`src/rtl/spdif_tx_scheduler.sv`:
```
// spdif_tx_scheduler: NCO en_2x generator, sample-pair FIFO and frame sequencer for an S/PDIF transmitter.
// Latency: o_en_2x is a registered NCO carry; o_drdy and data register one cycle after the frame's last en_2x.
// Backpressure: o_ready (registered) drops when the FIFO is full; an empty FIFO at a frame boundary flags underrun.
// Optional feature macro: SPDIF_SCHED_MUTE_EN (mute underrun frames instead of repeating the last pair).
module spdif_tx_scheduler #(
  parameter int NCO_W   = 24,
  parameter int FIFO_AW = 2
) (
  input  logic               i_clk,
  input  logic               i_rst,
  input  logic               i_enable,
  input  logic [NCO_W-1:0]   i_nco_inc,
  input  logic [23:0]        i_ldata,
  input  logic [23:0]        i_rdata,
  input  logic               i_valid,
  output logic               o_ready,
  output logic               o_en_2x,
  output logic [23:0]        o_ldata,
  output logic [23:0]        o_rdata,
  output logic               o_drdy,
  output logic               o_running,
  output logic               o_underrun,
  output logic [15:0]        o_underrun_cnt,
  output logic [FIFO_AW:0]   o_fifo_level
);

  localparam int                LW       = FIFO_AW + 1;
  localparam int                DEPTH    = 1 << FIFO_AW;
  localparam logic [LW-1:0]     LVL_FULL = LW'(DEPTH);
  localparam logic [NCO_W-1:0]  INC_MASK = {1'b0, {(NCO_W-1){1'b1}}};

  typedef enum logic [1:0] {S_IDLE, S_PRIME, S_RUN} state_t;

  state_t               r_state;
  state_t               w_state_nxt;

  logic [47:0]          r_mem [DEPTH];
  logic [FIFO_AW-1:0]   r_wptr;
  logic [FIFO_AW-1:0]   r_rptr;
  logic [LW-1:0]        r_level;
  logic [LW-1:0]        w_level_nxt;
  logic                 r_ready;
  logic                 w_push;
  logic                 w_pop;
  logic                 w_load;
  logic                 w_underrun;
  logic                 w_frame_end;

  logic [NCO_W-1:0]     r_acc;
  logic [NCO_W-1:0]     w_inc;
  logic [NCO_W:0]       w_sum;
  logic                 r_en_2x;
  logic [6:0]           r_pcnt;

  logic                 r_drdy;
  logic                 r_underrun;
  logic [15:0]          r_ucnt;
  logic [23:0]          r_ldata;
  logic [23:0]          r_rdata;

  assign w_push      = i_valid & r_ready;
  assign w_level_nxt = r_level + LW'(w_push) - LW'(w_pop);
  // Increment MSB is masked so the accumulator can never carry on two consecutive cycles.
  assign w_inc       = i_nco_inc & INC_MASK;
  assign w_sum       = {1'b0, r_acc} + {1'b0, w_inc};
  // Last en_2x of the frame is on the wire now; the boundary cycle is the next one.
  assign w_frame_end = (r_state == S_RUN) & r_en_2x & (r_pcnt == 7'd127);

  // State register.
  always_ff @(posedge i_clk) begin
    if (i_rst) r_state <= S_IDLE;
    else       r_state <= w_state_nxt;
  end

  // Next-state logic and the pop / load / underrun decisions taken at frame edges.
  always_comb begin
    w_state_nxt = r_state;
    w_pop       = 1'b0;
    w_load      = 1'b0;
    w_underrun  = 1'b0;
    case (r_state)
      S_IDLE: begin
        if (i_enable) w_state_nxt = S_PRIME;
      end
      S_PRIME: begin
        if (!i_enable) begin
          w_state_nxt = S_IDLE;
        end else if (r_level != '0) begin
          w_pop       = 1'b1;
          w_load      = 1'b1;
          w_state_nxt = S_RUN;
        end
      end
      S_RUN: begin
        if (w_frame_end) begin
          if (!i_enable) begin
            w_state_nxt = S_IDLE;
          end else if (r_level != '0) begin
            w_pop  = 1'b1;
            w_load = 1'b1;
          end else begin
            w_underrun = 1'b1;
          end
        end
      end
      default: w_state_nxt = S_IDLE;
    endcase
  end

  // FIFO storage; contents need no reset because the pointers define validity.
  always_ff @(posedge i_clk) begin
    if (w_push) r_mem[r_wptr] <= {i_ldata, i_rdata};
  end

  // FIFO pointers, occupancy and registered ready (not full in the coming cycle).
  always_ff @(posedge i_clk) begin
    if (i_rst) begin
      r_wptr  <= '0;
      r_rptr  <= '0;
      r_level <= '0;
      r_ready <= 1'b0;
    end else begin
      if (w_push) r_wptr <= r_wptr + 1'b1;
      if (w_pop)  r_rptr <= r_rptr + 1'b1;
      r_level <= w_level_nxt;
      r_ready <= (w_level_nxt != LVL_FULL);
    end
  end

  // NCO and pulse counter run only in RUN; elsewhere they are held at zero.
  always_ff @(posedge i_clk) begin
    if (i_rst) begin
      r_acc   <= '0;
      r_en_2x <= 1'b0;
      r_pcnt  <= '0;
    end else if (r_state == S_RUN) begin
      r_acc   <= w_sum[NCO_W-1:0];
      r_en_2x <= w_sum[NCO_W];
      if (r_en_2x) r_pcnt <= r_pcnt + 7'd1;
    end else begin
      r_acc   <= '0;
      r_en_2x <= 1'b0;
      r_pcnt  <= '0;
    end
  end

  // Transmitter-facing data, frame strobe and underrun accounting.
  always_ff @(posedge i_clk) begin
    if (i_rst) begin
      r_ldata    <= '0;
      r_rdata    <= '0;
      r_drdy     <= 1'b0;
      r_underrun <= 1'b0;
      r_ucnt     <= '0;
    end else begin
      r_drdy     <= w_load | w_underrun;
      r_underrun <= w_underrun;
      if (w_underrun && (r_ucnt != 16'hFFFF)) r_ucnt <= r_ucnt + 16'd1;
      if (w_load) begin
        r_ldata <= r_mem[r_rptr][47:24];
        r_rdata <= r_mem[r_rptr][23:0];
      end else if (w_underrun) begin
`ifdef SPDIF_SCHED_MUTE_EN
        r_ldata <= '0;
        r_rdata <= '0;
`else
        r_ldata <= r_ldata;
        r_rdata <= r_rdata;
`endif
      end
    end
  end

  assign o_ready        = r_ready;
  assign o_en_2x        = r_en_2x;
  assign o_ldata        = r_ldata;
  assign o_rdata        = r_rdata;
  assign o_drdy         = r_drdy;
  assign o_running      = (r_state == S_RUN);
  assign o_underrun     = r_underrun;
  assign o_underrun_cnt = r_ucnt;
  assign o_fifo_level   = r_level;

endmodule

```
`config.mk`:
```
export PLATFORM = asap7
export DESIGN_NAME = spdif_tx_scheduler
export DESIGN_NICKNAME = d
export VERILOG_FILES = /design/src/rtl/spdif_tx_scheduler.sv
export SDC_FILE = /design/constraint.sdc
export NUM_CORES = 1
export LEC_CHECK = 0
export BUFFER_PORTS_ARGS = -buffer_cell BUFx2_ASAP7_75t_R
export CORE_MARGIN = 1
export CORE_UTILIZATION = 34
export CORNER = TC
export DETAILED_ROUTE_END_ITERATION = 8
export GPL_TIMING_DRIVEN = 1
export PLACE_DENSITY_LB_ADDON = 0.2
export SYNTH_ARGS = -nofsm -noshare
export SYNTH_HDL_FRONTEND = slang
export SYNTH_SLANG_ARGS = --single-unit
```
`constraint.sdc`:
```
# times in ps, capacitances in fF
create_clock -name i_clk -period 930 [get_ports i_clk]
set_input_delay 139.5 -clock i_clk [delete_from_list [all_inputs] [get_ports i_clk]]
set_output_delay 139.5 -clock i_clk [all_outputs]
set_load 0.5 [all_outputs]
```
==> qor.yml, run 1 <==
logic_synthesis:
  yosys_most_used_dff: "DFFHQNx1"
  synthArstFlopShare: 0
  synth.yosys.seq_area_share: 0.422
  synth_comb_area_leader: "simple AND/OR/NAND/NOR gates"
  synth.largest_area_cell: "DFFHQNx1"
  synth_fp_nets: 1745
  avgSynthCellArea_um2: 0.124
  synth-simple-area-share: 0.272
  count_leader_synth: "DFFHQNx1"
  seq_cells_post_synth: 300
  synth.top_cells.by_area: "DFFHQNx1 (42%), AO21x1 (8.6%), NOR2x1 (8.6%), NAND2x1 (7.0%), OA211x2 (6.2%)"
  cell_area_after_synthesis_um2: 207
  synth.top_cells.by_count: "DFFHQNx1 (300), AO21x1 (205), NOR2x1 (205)"
  synth_xor_area_frac: 0.0348
  synth.lib_cells_used.distinct: 32
  yosys_warnings: 1
  postSynthCellCount: 1667
  synthAdderAreaFrac: 0.00513
  synth_top_area_share: 0.422
  synth-compound-area-share: 0.190
floorplanning:
  std_cell_rows: 91
  die_h_um: 26.7
  overall_die_area_um2: 713
  io-pin-count: 148
  die_x_um: 26.7
  core_um2: 605
  initial_core_util: 0.343
placement:
  place_area_um2: 218
  dp_slack_ps: 408
  io_buffers: 146
  dpl.cell_count: 1909
  detailed_place_hpwl_mm: 2.56
  globalplace.congestion: 0.546
global_route:
  global_route.overflow_total: 0
  grt_util_all_layers: 0.0696
  global_route_wire_length_before_repair_mm: 6.45
  grt_max_degree: 103
  number_of_global_route_vias_before_repair: 12600
setup_path:
  critical_path.endpoint_type: "register"
  criticalPathCategory: "reg -> reg"
  reg2reg_to: "o_ready$_SDFF_PP0_"
  crit_arrival_ps: 585
  critical-path-slowest-cell: "DFFHQNx1"
  reg2reg_from: "o_en_2x$_SDFF_PP0_"
  worst-r2r-setup-slack_ps: 419
  critPathRequiredTime_ps: 1004
  r2r_cells: 12
  timing.critical_path.cells: "OR4x1, OR4x1, OA21x2, OR3x1, BUFx6f, XNOR2x2, NOR2x1, FAx1, XNOR2x2, XNOR2x2, NOR2x1, AOI21x1"
  cp-start-kind: "register"
  critPathMostFrequentCell: "XNOR2x2"
  max_stage_delay_ps: 68
  crit_path_max_fanout: 102
hold_path:
  worstHoldEndpoint: "o_rdata[19]$_SDFFE_PP0P_"
  hold_path_class: "reg -> reg"
  hold-path-cell-count: 2
  hold_wc_startpoint: "o_rdata[19]$_SDFFE_PP0P_"
clock_network:
  clock_latency_ps: 91
  postCtsHoldBufs: 0
  clkSlewWorstSetupHoldPaths_ps: 15
  cts-root-to-sink-buffers: 3
  cts_sinks: 300
  cts_setup_buffers: 0
  cts.root.buffer_cell: "BUFx8"
  cts_resized: 0
  cts_tree: "done"
  cts_buffers: 19
  cts-htree-levels: 1
power_and_ir_drop:
  power_leakage_nw: 198
  peak_vdd_ir_uv: 1540
  power_per_cell_area_nw_per_um2: 6280
  total_power_mw: 1.42
timing:
  minimum_clock_period_after_layout_ps: 511
  final-max-slew-violation-count: 0
  worstMarginPinSlew_ps: 244
  fmax_ghz: 1.96
  finish_stage_setup_viols: 0
  hold_viol: 0
  unrepaired_setup_endpoints_after_global_routing: "false"
  fin_ws_ps: 419
  final.period_utilization: 0.549
  worst_clock_skew_ps: 9.27
  totalNegativeSetupSlack_ps: 0
  slew_headroom: 0.239
finish:
  finalInstanceArea_um2: 225
  final.fill_count: 2914
  multiInputGateArea_um2: 104
  num_antenna_cells: 0
  area_overhead_vs_synth_pct: 8.66
  fin_nets: 1826
  finalNonFillerCells: 1943
  layout.area.seq_um2: 87.5
  post_route_cells_drive_above_1_share: 0.263
run_status:
  run_status: "completed"
detailed_routing:
  post_drt_via_cell_ratio: 6.97
  antenna_left: 0
  vias: 13500
  routedWlPerCell_um: 2.16
  wl_mm: 4.19
  initial_drc_count: 275
  drtPass1Iterations: 4
  post-route-drc-count: 0
run:
  maxCapViolations: 0
power by group:
group          switching [mW]  total [mW]  internal [mW]
registers              0.0973       0.714          0.616
clock network           0.141       0.308          0.167
logic                   0.165       0.395          0.230
layout by cell type, fill, tap and decap left out, types with 5 or more instances in the layout:
master      n
XOR2x2     12
OR2x2      32
DFFHQNx1  298
AO22x1      9
AND2x2     58
XNOR2x2    33
BUFx3       7
AO21x1    205
MAJx2       5
AO211x2     5
OA211x2   110
AND4x1     13
INVx1     201
OAI21x1    11
AO32x1      5
AO221x1     9
NOR2x1    205
OR4x1       6
AND3x1     76
BUFx2     150
BUFx16f    16
OA21x2     13
AOI21x1     6
NAND2x1   167
BUFx4f      5
OR3x1      71
through the flow:
stage               hold WS [ps]  utilization
finish                      65.4        0.373
global route                66.9        0.373
CTS                         65.8        0.373
detailed placement          64.6        0.360
global placement            65.2        0.360
floorplan                   63.6            -
cell families (layout without fill, tap and decap cells):
group                    Yosys count  count (layout)
XOR/XNOR                          45              45
AO/OA/AOI/OAI                    380             380
AND/OR/NAND/NOR                  636             636
flip-flops                       300             300
buffers and inverters            299             393
adder cells (fa/ha/maj)            7               7
layer usage:
layer,wire length [um],global-route usage
M2,1890,0.169
M6,0,0
M4,283,0.0181
M5,145,0.0174
M3,1880,0.135
M7,0,0
area by class of cell:
class / instances / share of cell area
tap: 182 / 0.0235
sequential: 300 / 0.388
inverter: 202 / 0.0393
clock inverter: 4 / 0.00181
multi-input combinational: 1068 / 0.462
clock buffer: 30 / 0.0329
timing repair buffer: 157 / 0.0525
worst max-delay path by stage:
| stage | from | to | slack [ps] | cells past startpoint |
|---|---|---|---|---|
| 2_1_floorplan | o_en_2x$_SDFF_PP0_ | o_ready$_SDFF_PP0_ | 462 | 12 |
| 3_3_place_gp | o_en_2x$_SDFF_PP0_ | o_ready$_SDFF_PP0_ | 409 | 12 |
| 3_5_place_dp | o_en_2x$_SDFF_PP0_ | o_ready$_SDFF_PP0_ | 408 | 12 |
| 4_1_cts | o_en_2x$_SDFF_PP0_ | o_ready$_SDFF_PP0_ | 407 | 12 |
| 5_1_grt | o_en_2x$_SDFF_PP0_ | o_ready$_SDFF_PP0_ | 402 | 12 |
| 6_report | o_en_2x$_SDFF_PP0_ | o_ready$_SDFF_PP0_ | 419 | 12 |
critical path: cells and delay by family, from the launching register on:
| kind | cells | cell delay, ps |
|---|---|---|
| buffers and inverters | 1 | 51 |
| AO/OA/AOI/OAI | 2 | 37 |
| adder cells (fa/ha/maj) | 1 | 27 |
| flip-flops | 1 | 68 |
| XOR/XNOR | 3 | 128 |
| AND/OR/NAND/NOR | 5 | 169 |
sequential cells by signal, indices dropped and copies added (netlist names), 3 cells and up:
name / count
o_ldata: 24
o_underrun_cnt: 16
o_rdata: 24
r_pcnt: 7
r_acc: 24
r_mem: 192
o_fifo_level: 3
(Power assumes the default switching activity.)
==> inputs of run 2 (changes only) <==
Clock period 930 ps to 510 ps, I/O delays scaled along.
==> qor.yml, run 2 (synthesis gave the netlist of run 1 again) <==
run_status:
  run_status: "completed"
timing:
  finish_stage_setup_viols: 0  # unchanged
  fmax_ghz: 2.31  # +18%
  unrepaired_setup_endpoints_after_global_routing: "false"
  final-max-slew-violation-count: 0  # unchanged
  worst_clock_skew_ps: 11.0  # +1.72 ps
  final.period_utilization: 0.850  # +0.301
  totalNegativeSetupSlack_ps: 0  # unchanged
  hold_viol: 0  # unchanged
  final.hold.worst_slack_ps: 8.13  # -57.3 ps
  worstMarginPinSlew_ps: 222  # -21.6 ps
  slew_headroom: 0.306  # +0.0676
  minimum_clock_period_after_layout_ps: 434  # -77.5 ps
  fin_ws_ps: 76.5  # -343 ps
finish:
  num_antenna_cells: 0  # unchanged
  register_bank_with_the_most_flops: "r_mem"
  area_overhead_vs_synth_pct: 8.95
  post_route_cells_drive_above_1_share: 0.265  # +0.00167
  final_cell_mix: "DFFHQNx1 (298), NOR2x1 (205), AO21x1 (205)"
  final.fill_count: 2943  # +1.0%
  largest_register_ffs: 192  # unchanged
  fin_nets: 1830  # +0.22%
  final_common_cell: "DFFHQNx1"
clock_network:
  cts-htree-levels: 1  # unchanged
  cts.root.buffer_cell: "BUFx8"
  clkSlewWorstSetupHoldPaths_ps: 20  # +4 ps
  postCtsHoldBufs: 0  # unchanged
  cts_setup_buffers: 0  # unchanged
  clock_latency_ps: 92  # about the same
  cts_resized: 0  # unchanged
  cts_sinks: 300  # unchanged
  cts-root-to-sink-buffers: 3  # unchanged
  cts_tree: "done"
  cts_buffers: 19  # unchanged
floorplanning:
  overall_die_area_um2: 713  # unchanged
  core_um2: 605  # unchanged
  die_x_um: 26.7  # unchanged
  std_cell_rows: 91  # unchanged
  io-pin-count: 148  # unchanged
  initial_core_util: 0.343  # unchanged
  die_h_um: 26.7  # unchanged
placement:
  globalplace.congestion: 0.550  # +0.79%
  detailed_place_hpwl_mm: 2.63  # +2.8%
  dp_slack_ps: 73.5  # -334 ps
  io_buffers: 146  # unchanged
setup_path:
  worst-r2r-setup-slack_ps: 76  # -343 ps
  criticalPathCategory: "reg -> reg"
  crit_start: "o_en_2x$_SDFF_PP0_"
  crit_arrival_ps: 515  # -70 ps
  critPathRequiredTime_ps: 591  # -413 ps
  reg2reg_from: "o_en_2x$_SDFF_PP0_"
  crit_path_max_fanout: 52  # -49%
  critical_path.endpoint_type: "register"
  cp-start-kind: "register"
detailed_routing:
  post_drt_via_cell_ratio: 6.89  # -1.1%
  vias: 13400  # -0.92%
  antenna_left: 0  # unchanged
  routedWlPerCell_um: 2.14  # -0.99%
  post-route-drc-count: 0  # unchanged
  initial_drc_count: 280  # +1.8%
  drtPass1Iterations: 4  # unchanged
  wl_mm: 4.16  # -0.79%
global_route:
  number_of_global_route_vias_before_repair: 12600  # -0.25%
  grt_max_degree: 104  # +0.97%
  grt_util_all_layers: 0.0692  # -0.000396
  global_route_wire_length_before_repair_mm: 6.43  # -0.25%
  global_route.overflow_total: 0  # unchanged
power_and_ir_drop:
  power_leakage_nw: 200  # +1.0%
  power_per_cell_area_nw_per_um2: 11400  # +81%
  peak_vdd_ir_uv: 2930  # +90%
hold_path:
  hold_wc_startpoint: "i_enable"
  hold_path_class: "in -> reg"
run:
  maxCapViolations: 0  # unchanged
==> run 2: layout make-up <==
type,count,area (um^2),share of cell area
multi-input combinational,1068,104,0.461
sequential,300,87.5,0.387
inverter,202,8.85,0.0392
clock inverter,6,0.569,0.00252
tap,182,5.31,0.0235
clock buffer,28,6.97,0.0308
timing repair buffer,161,12.7,0.0562
==> run 2: worst paths after layout <==
kind                                                  to  cells past startpoint
worst min register to register  o_rdata[22]$_SDFFE_PP0P_                      2
worst min-delay path             r_state[0]$_SDFFE_PP0P_                      2
worst max-delay path            o_rdata[12]$_SDFFE_PP0P_                      7
worst max register to register  o_rdata[12]$_SDFFE_PP0P_                      7
==> run 2: worst max-delay path, cell delays in order, from the launching register on <==
cell	delay [ps]
DFFHQNx1	69
OR4x1	59
OR4x1	53
OA21x2	23
OR3x1	40
BUFx3	56
OR3x1	58
AND3x1	20
==> run 2: metrics by stage <==
stage                     cell area [um^2]   util  total power, mW  instances
after global routing                   226  0.374             2.66       1947
after detailed placement               219  0.361             2.05       1913
after floorplan                        207      -             1.96       1667
after global placement                 219  0.361             2.04       1913
after CTS                              226  0.374             2.59       1947
final                                  226  0.374             2.57       1947
==> run 2: report_power, final <==
part | internal (mW) | leakage, nW | switching (mW) | total, mW
registers | 1.12 | 67.3 | 0.174 | 1.30
logic | 0.420 | 121 | 0.303 | 0.723
clock network | 0.287 | 11.3 | 0.259 | 0.546
total | 1.83 | 200 | 0.736 | 2.57
==> run 2: layer usage <==
| layer | routed length (um) | GRT usage | up-vias |
|---|---|---|---|
| M7 | 0 | 0 | - |
| M4 | 270 | 0.0178 | 103 |
| M5 | 135 | 0.0162 | 0 |
| M6 | 0 | 0 | 0 |
| M1 | - | - | 5624 |
| M2 | 1850 | 0.167 | 7278 |
| M3 | 1900 | 0.136 | 418 |
==> inputs of run 3 (changes only) <==
Settings changed: CORE_UTILIZATION 34 to 55.
==> qor.yml, run 3 (synthesis gave the netlist of run 1 again) <==
run_status:
  run_status: "completed"
finish:
  largest_register_ffs: 192  # unchanged
  register_bank_with_the_most_flops: "r_mem"
  final.fill_count: 2037  # -31%
  num_antenna_cells: 0  # unchanged
  finalInstanceArea_um2: 230  # +1.5%
  area_overhead_vs_synth_pct: 10.6
  post_route_cells_drive_above_1_share: 0.295  # +0.0296
  fin_nets: 1895  # +3.6%
  final_cell_mix: "DFFHQNx1 (298), NOR2x1 (205), AO21x1 (205), BUFx2 (205), INVx1 (201)"
  final_common_cell: "DFFHQNx1"
timing:
  fmax_ghz: 2.29  # -0.90%
  hold_viol: 0  # unchanged
  worstMarginPinSlew_ps: 234  # +12.2 ps
  final.period_utilization: 0.858  # +0.00773
  slew_headroom: 0.268  # -0.0380
  final-max-slew-violation-count: 0  # unchanged
  fin_ws_ps: 72.5  # -3.94 ps
  totalNegativeSetupSlack_ps: 0  # unchanged
  unrepaired_setup_endpoints_after_global_routing: "false"
  minimum_clock_period_after_layout_ps: 437  # +3.94 ps
  worst_clock_skew_ps: 7.68  # -3.32 ps
  finish_stage_setup_viols: 0  # unchanged
floorplanning:
  die_h_um: 21.4  # -20%
  overall_die_area_um2: 459  # -36%
  initial_core_util: 0.558  # +0.215
  io-pin-count: 148  # unchanged
  core_um2: 372  # -39%
  die_x_um: 21.4  # -20%
  std_cell_rows: 71  # -22%
detailed_routing:
  vias: 13800  # +2.9%
  wl_mm: 3.75  # -10%
  wl_m4_um: 341  # +26%
  drtPass1Iterations: 4  # unchanged
  m2_length_mm: 1.52  # -18%
  routedWlPerCell_um: 1.89  # -12%
  post_drt_via_cell_ratio: 6.97  # +1.1%
  post-route-drc-count: 0  # unchanged
  m3_wl_mm: 1.75  # -7.9%
  antenna_left: 0  # unchanged
  initial_drc_count: 284  # +1.4%
placement:
  io_buffers: 146  # unchanged
  globalplace.congestion: 0.552  # +0.25%
  dp_slack_ps: 69.5  # -4.00 ps
  detailed_place_hpwl_mm: 2.36  # -10%
  place_area_um2: 217  # -0.68%
power_and_ir_drop:
  pwr-share-clk: 0.219  # +0.006
  power_per_cell_area_nw_per_um2: 11300  # -0.19%
  internal_power_mw: 1.88  # +2.6%
  switching_share: 0.278  # -0.00916
  peak_vdd_ir_uv: 3000  # +2.4%
  combPwrFrac: 0.281  # about the same
  power_leakage_nw: 203  # +1.4%
  sequential_share_of_power: 0.500  # -0.005
  p_sw_mw: 0.722  # -1.9%
setup_path:
  crit_arrival_ps: 521  # +6 ps
  crit_path_max_fanout: 6  # -88%
  worst-r2r-setup-slack_ps: 73  # -4 ps
  cp-start-kind: "register"
  max_stage_delay_ps: 68  # about the same
  critPathMostFrequentCell: "XNOR2x2"
  r2r_cells: 11  # +4
  reg2reg_from: "o_en_2x$_SDFF_PP0_"
  crit_start: "o_en_2x$_SDFF_PP0_"
  critical-path-slowest-cell: "DFFHQNx1"
  critPathRequiredTime_ps: 593  # +2 ps
  critical_path.endpoint_type: "register"
  timing.critical_path.cells: "OR4x1, OR4x1, OA21x2, OR3x1, XNOR2x2, NOR2x1, FAx1, XNOR2x2, XNOR2x2, NOR2x1, AOI21x1"
  reg2reg_to: "o_ready$_SDFF_PP0_"
  criticalPathCategory: "reg -> reg"
clock_network:
  cts_sinks: 300  # unchanged
  cts_buffers: 38  # +19
  cts-htree-levels: 2  # +1
  cts.root.buffer_cell: "BUFx4"
  cts-root-to-sink-buffers: 3  # unchanged
  clkSlewWorstSetupHoldPaths_ps: 15  # -5 ps
  clock_latency_ps: 98  # +6 ps
  cts_tree: "done"
global_route:
  number_of_global_route_vias_before_repair: 13000  # +3.0%
  global_route_wire_length_before_repair_mm: 6.02  # -6.4%
  grt_max_degree: 111  # +6.7%
  grt_util_all_layers: 0.0983  # +0.0291
  global_route.overflow_total: 0  # unchanged
run:
  maxCapViolations: 0  # unchanged
hold_path:
  hold_path_class: "in -> reg"
  hold-path-cell-count: 2  # unchanged
  hold_wc_startpoint: "i_ldata[21]"
  worstHoldEndpoint: "r_mem[3][45]$_DFFE_PP_"
[run 3: how the worst max path moves through the flow]
stage | slack (ps) | depth (start not counted) | endpoint
after detailed placement | 70 | 11 | o_ready$_SDFF_PP0_
after global placement | 75 | 11 | o_ready$_SDFF_PP0_
after CTS | 73 | 11 | o_ready$_SDFF_PP0_
after global routing | 61 | 11 | o_ready$_SDFF_PP0_
final | 73 | 11 | o_ready$_SDFF_PP0_
after floorplan | 42 | 12 | o_ready$_SDFF_PP0_
[run 3: repair_timing]
item | 4_1_cts | 5_1_grt
hold buffers | 27 | 20
hold endpoints to repair | 69 | 65
gates resized for setup | 0 | 0
setup buffers | 0 | 0
[run 3: per-layer routing]
metal  share of wire  GRT usage  vias up
M7                 0          0        -
M6                 0          0        0
M5             0.036     0.0311        0
M4             0.091     0.0255      130
M3              0.47      0.194      585
M2              0.41      0.230     7328
M1                 -          -     5763
[run 3: area by class of cell]
type | count | area, um^2 | share of cell area
Timing Repair Buffer | 207 | 15.8 | 0.0689
Tap cell | 142 | 4.14 | 0.0180
Sequential cell | 300 | 87.5 | 0.381
Clock buffer | 62 | 9.08 | 0.0396
Multi-Input combinational cell | 1068 | 104 | 0.454
Inverter | 202 | 8.85 | 0.0386
[run 3: through the flow]
step,utilization,power (mW),cells,hold slack (ps)
global route,0.618,2.69,1981,0.111
global placement,0.584,2.03,1872,65.3
finish,0.618,2.60,1981,7.30
detailed placement,0.584,2.04,1872,65.0
CTS,0.614,2.61,1961,0.232
floorplan,-,1.96,1667,63.6
[run 3: critical path: cells and delay by family (launching register included)]
kind	cells	cell delay [ps]
AO/OA/AOI/OAI	2	35
XOR/XNOR	3	112
adder cells (fa/ha/maj)	1	28
flip-flops	1	68
AND/OR/NAND/NOR	5	178
[run 3: power groups by stage]
stage	clock network (mW)	registers, mW	logic [mW]
2_1_floorplan	0	1.31	0.648
3_3_place_gp	0	1.32	0.712
3_5_place_dp	0	1.32	0.721
4_1_cts	0.578	1.30	0.729
5_1_grt	0.601	1.31	0.775
6_report	0.570	1.30	0.730
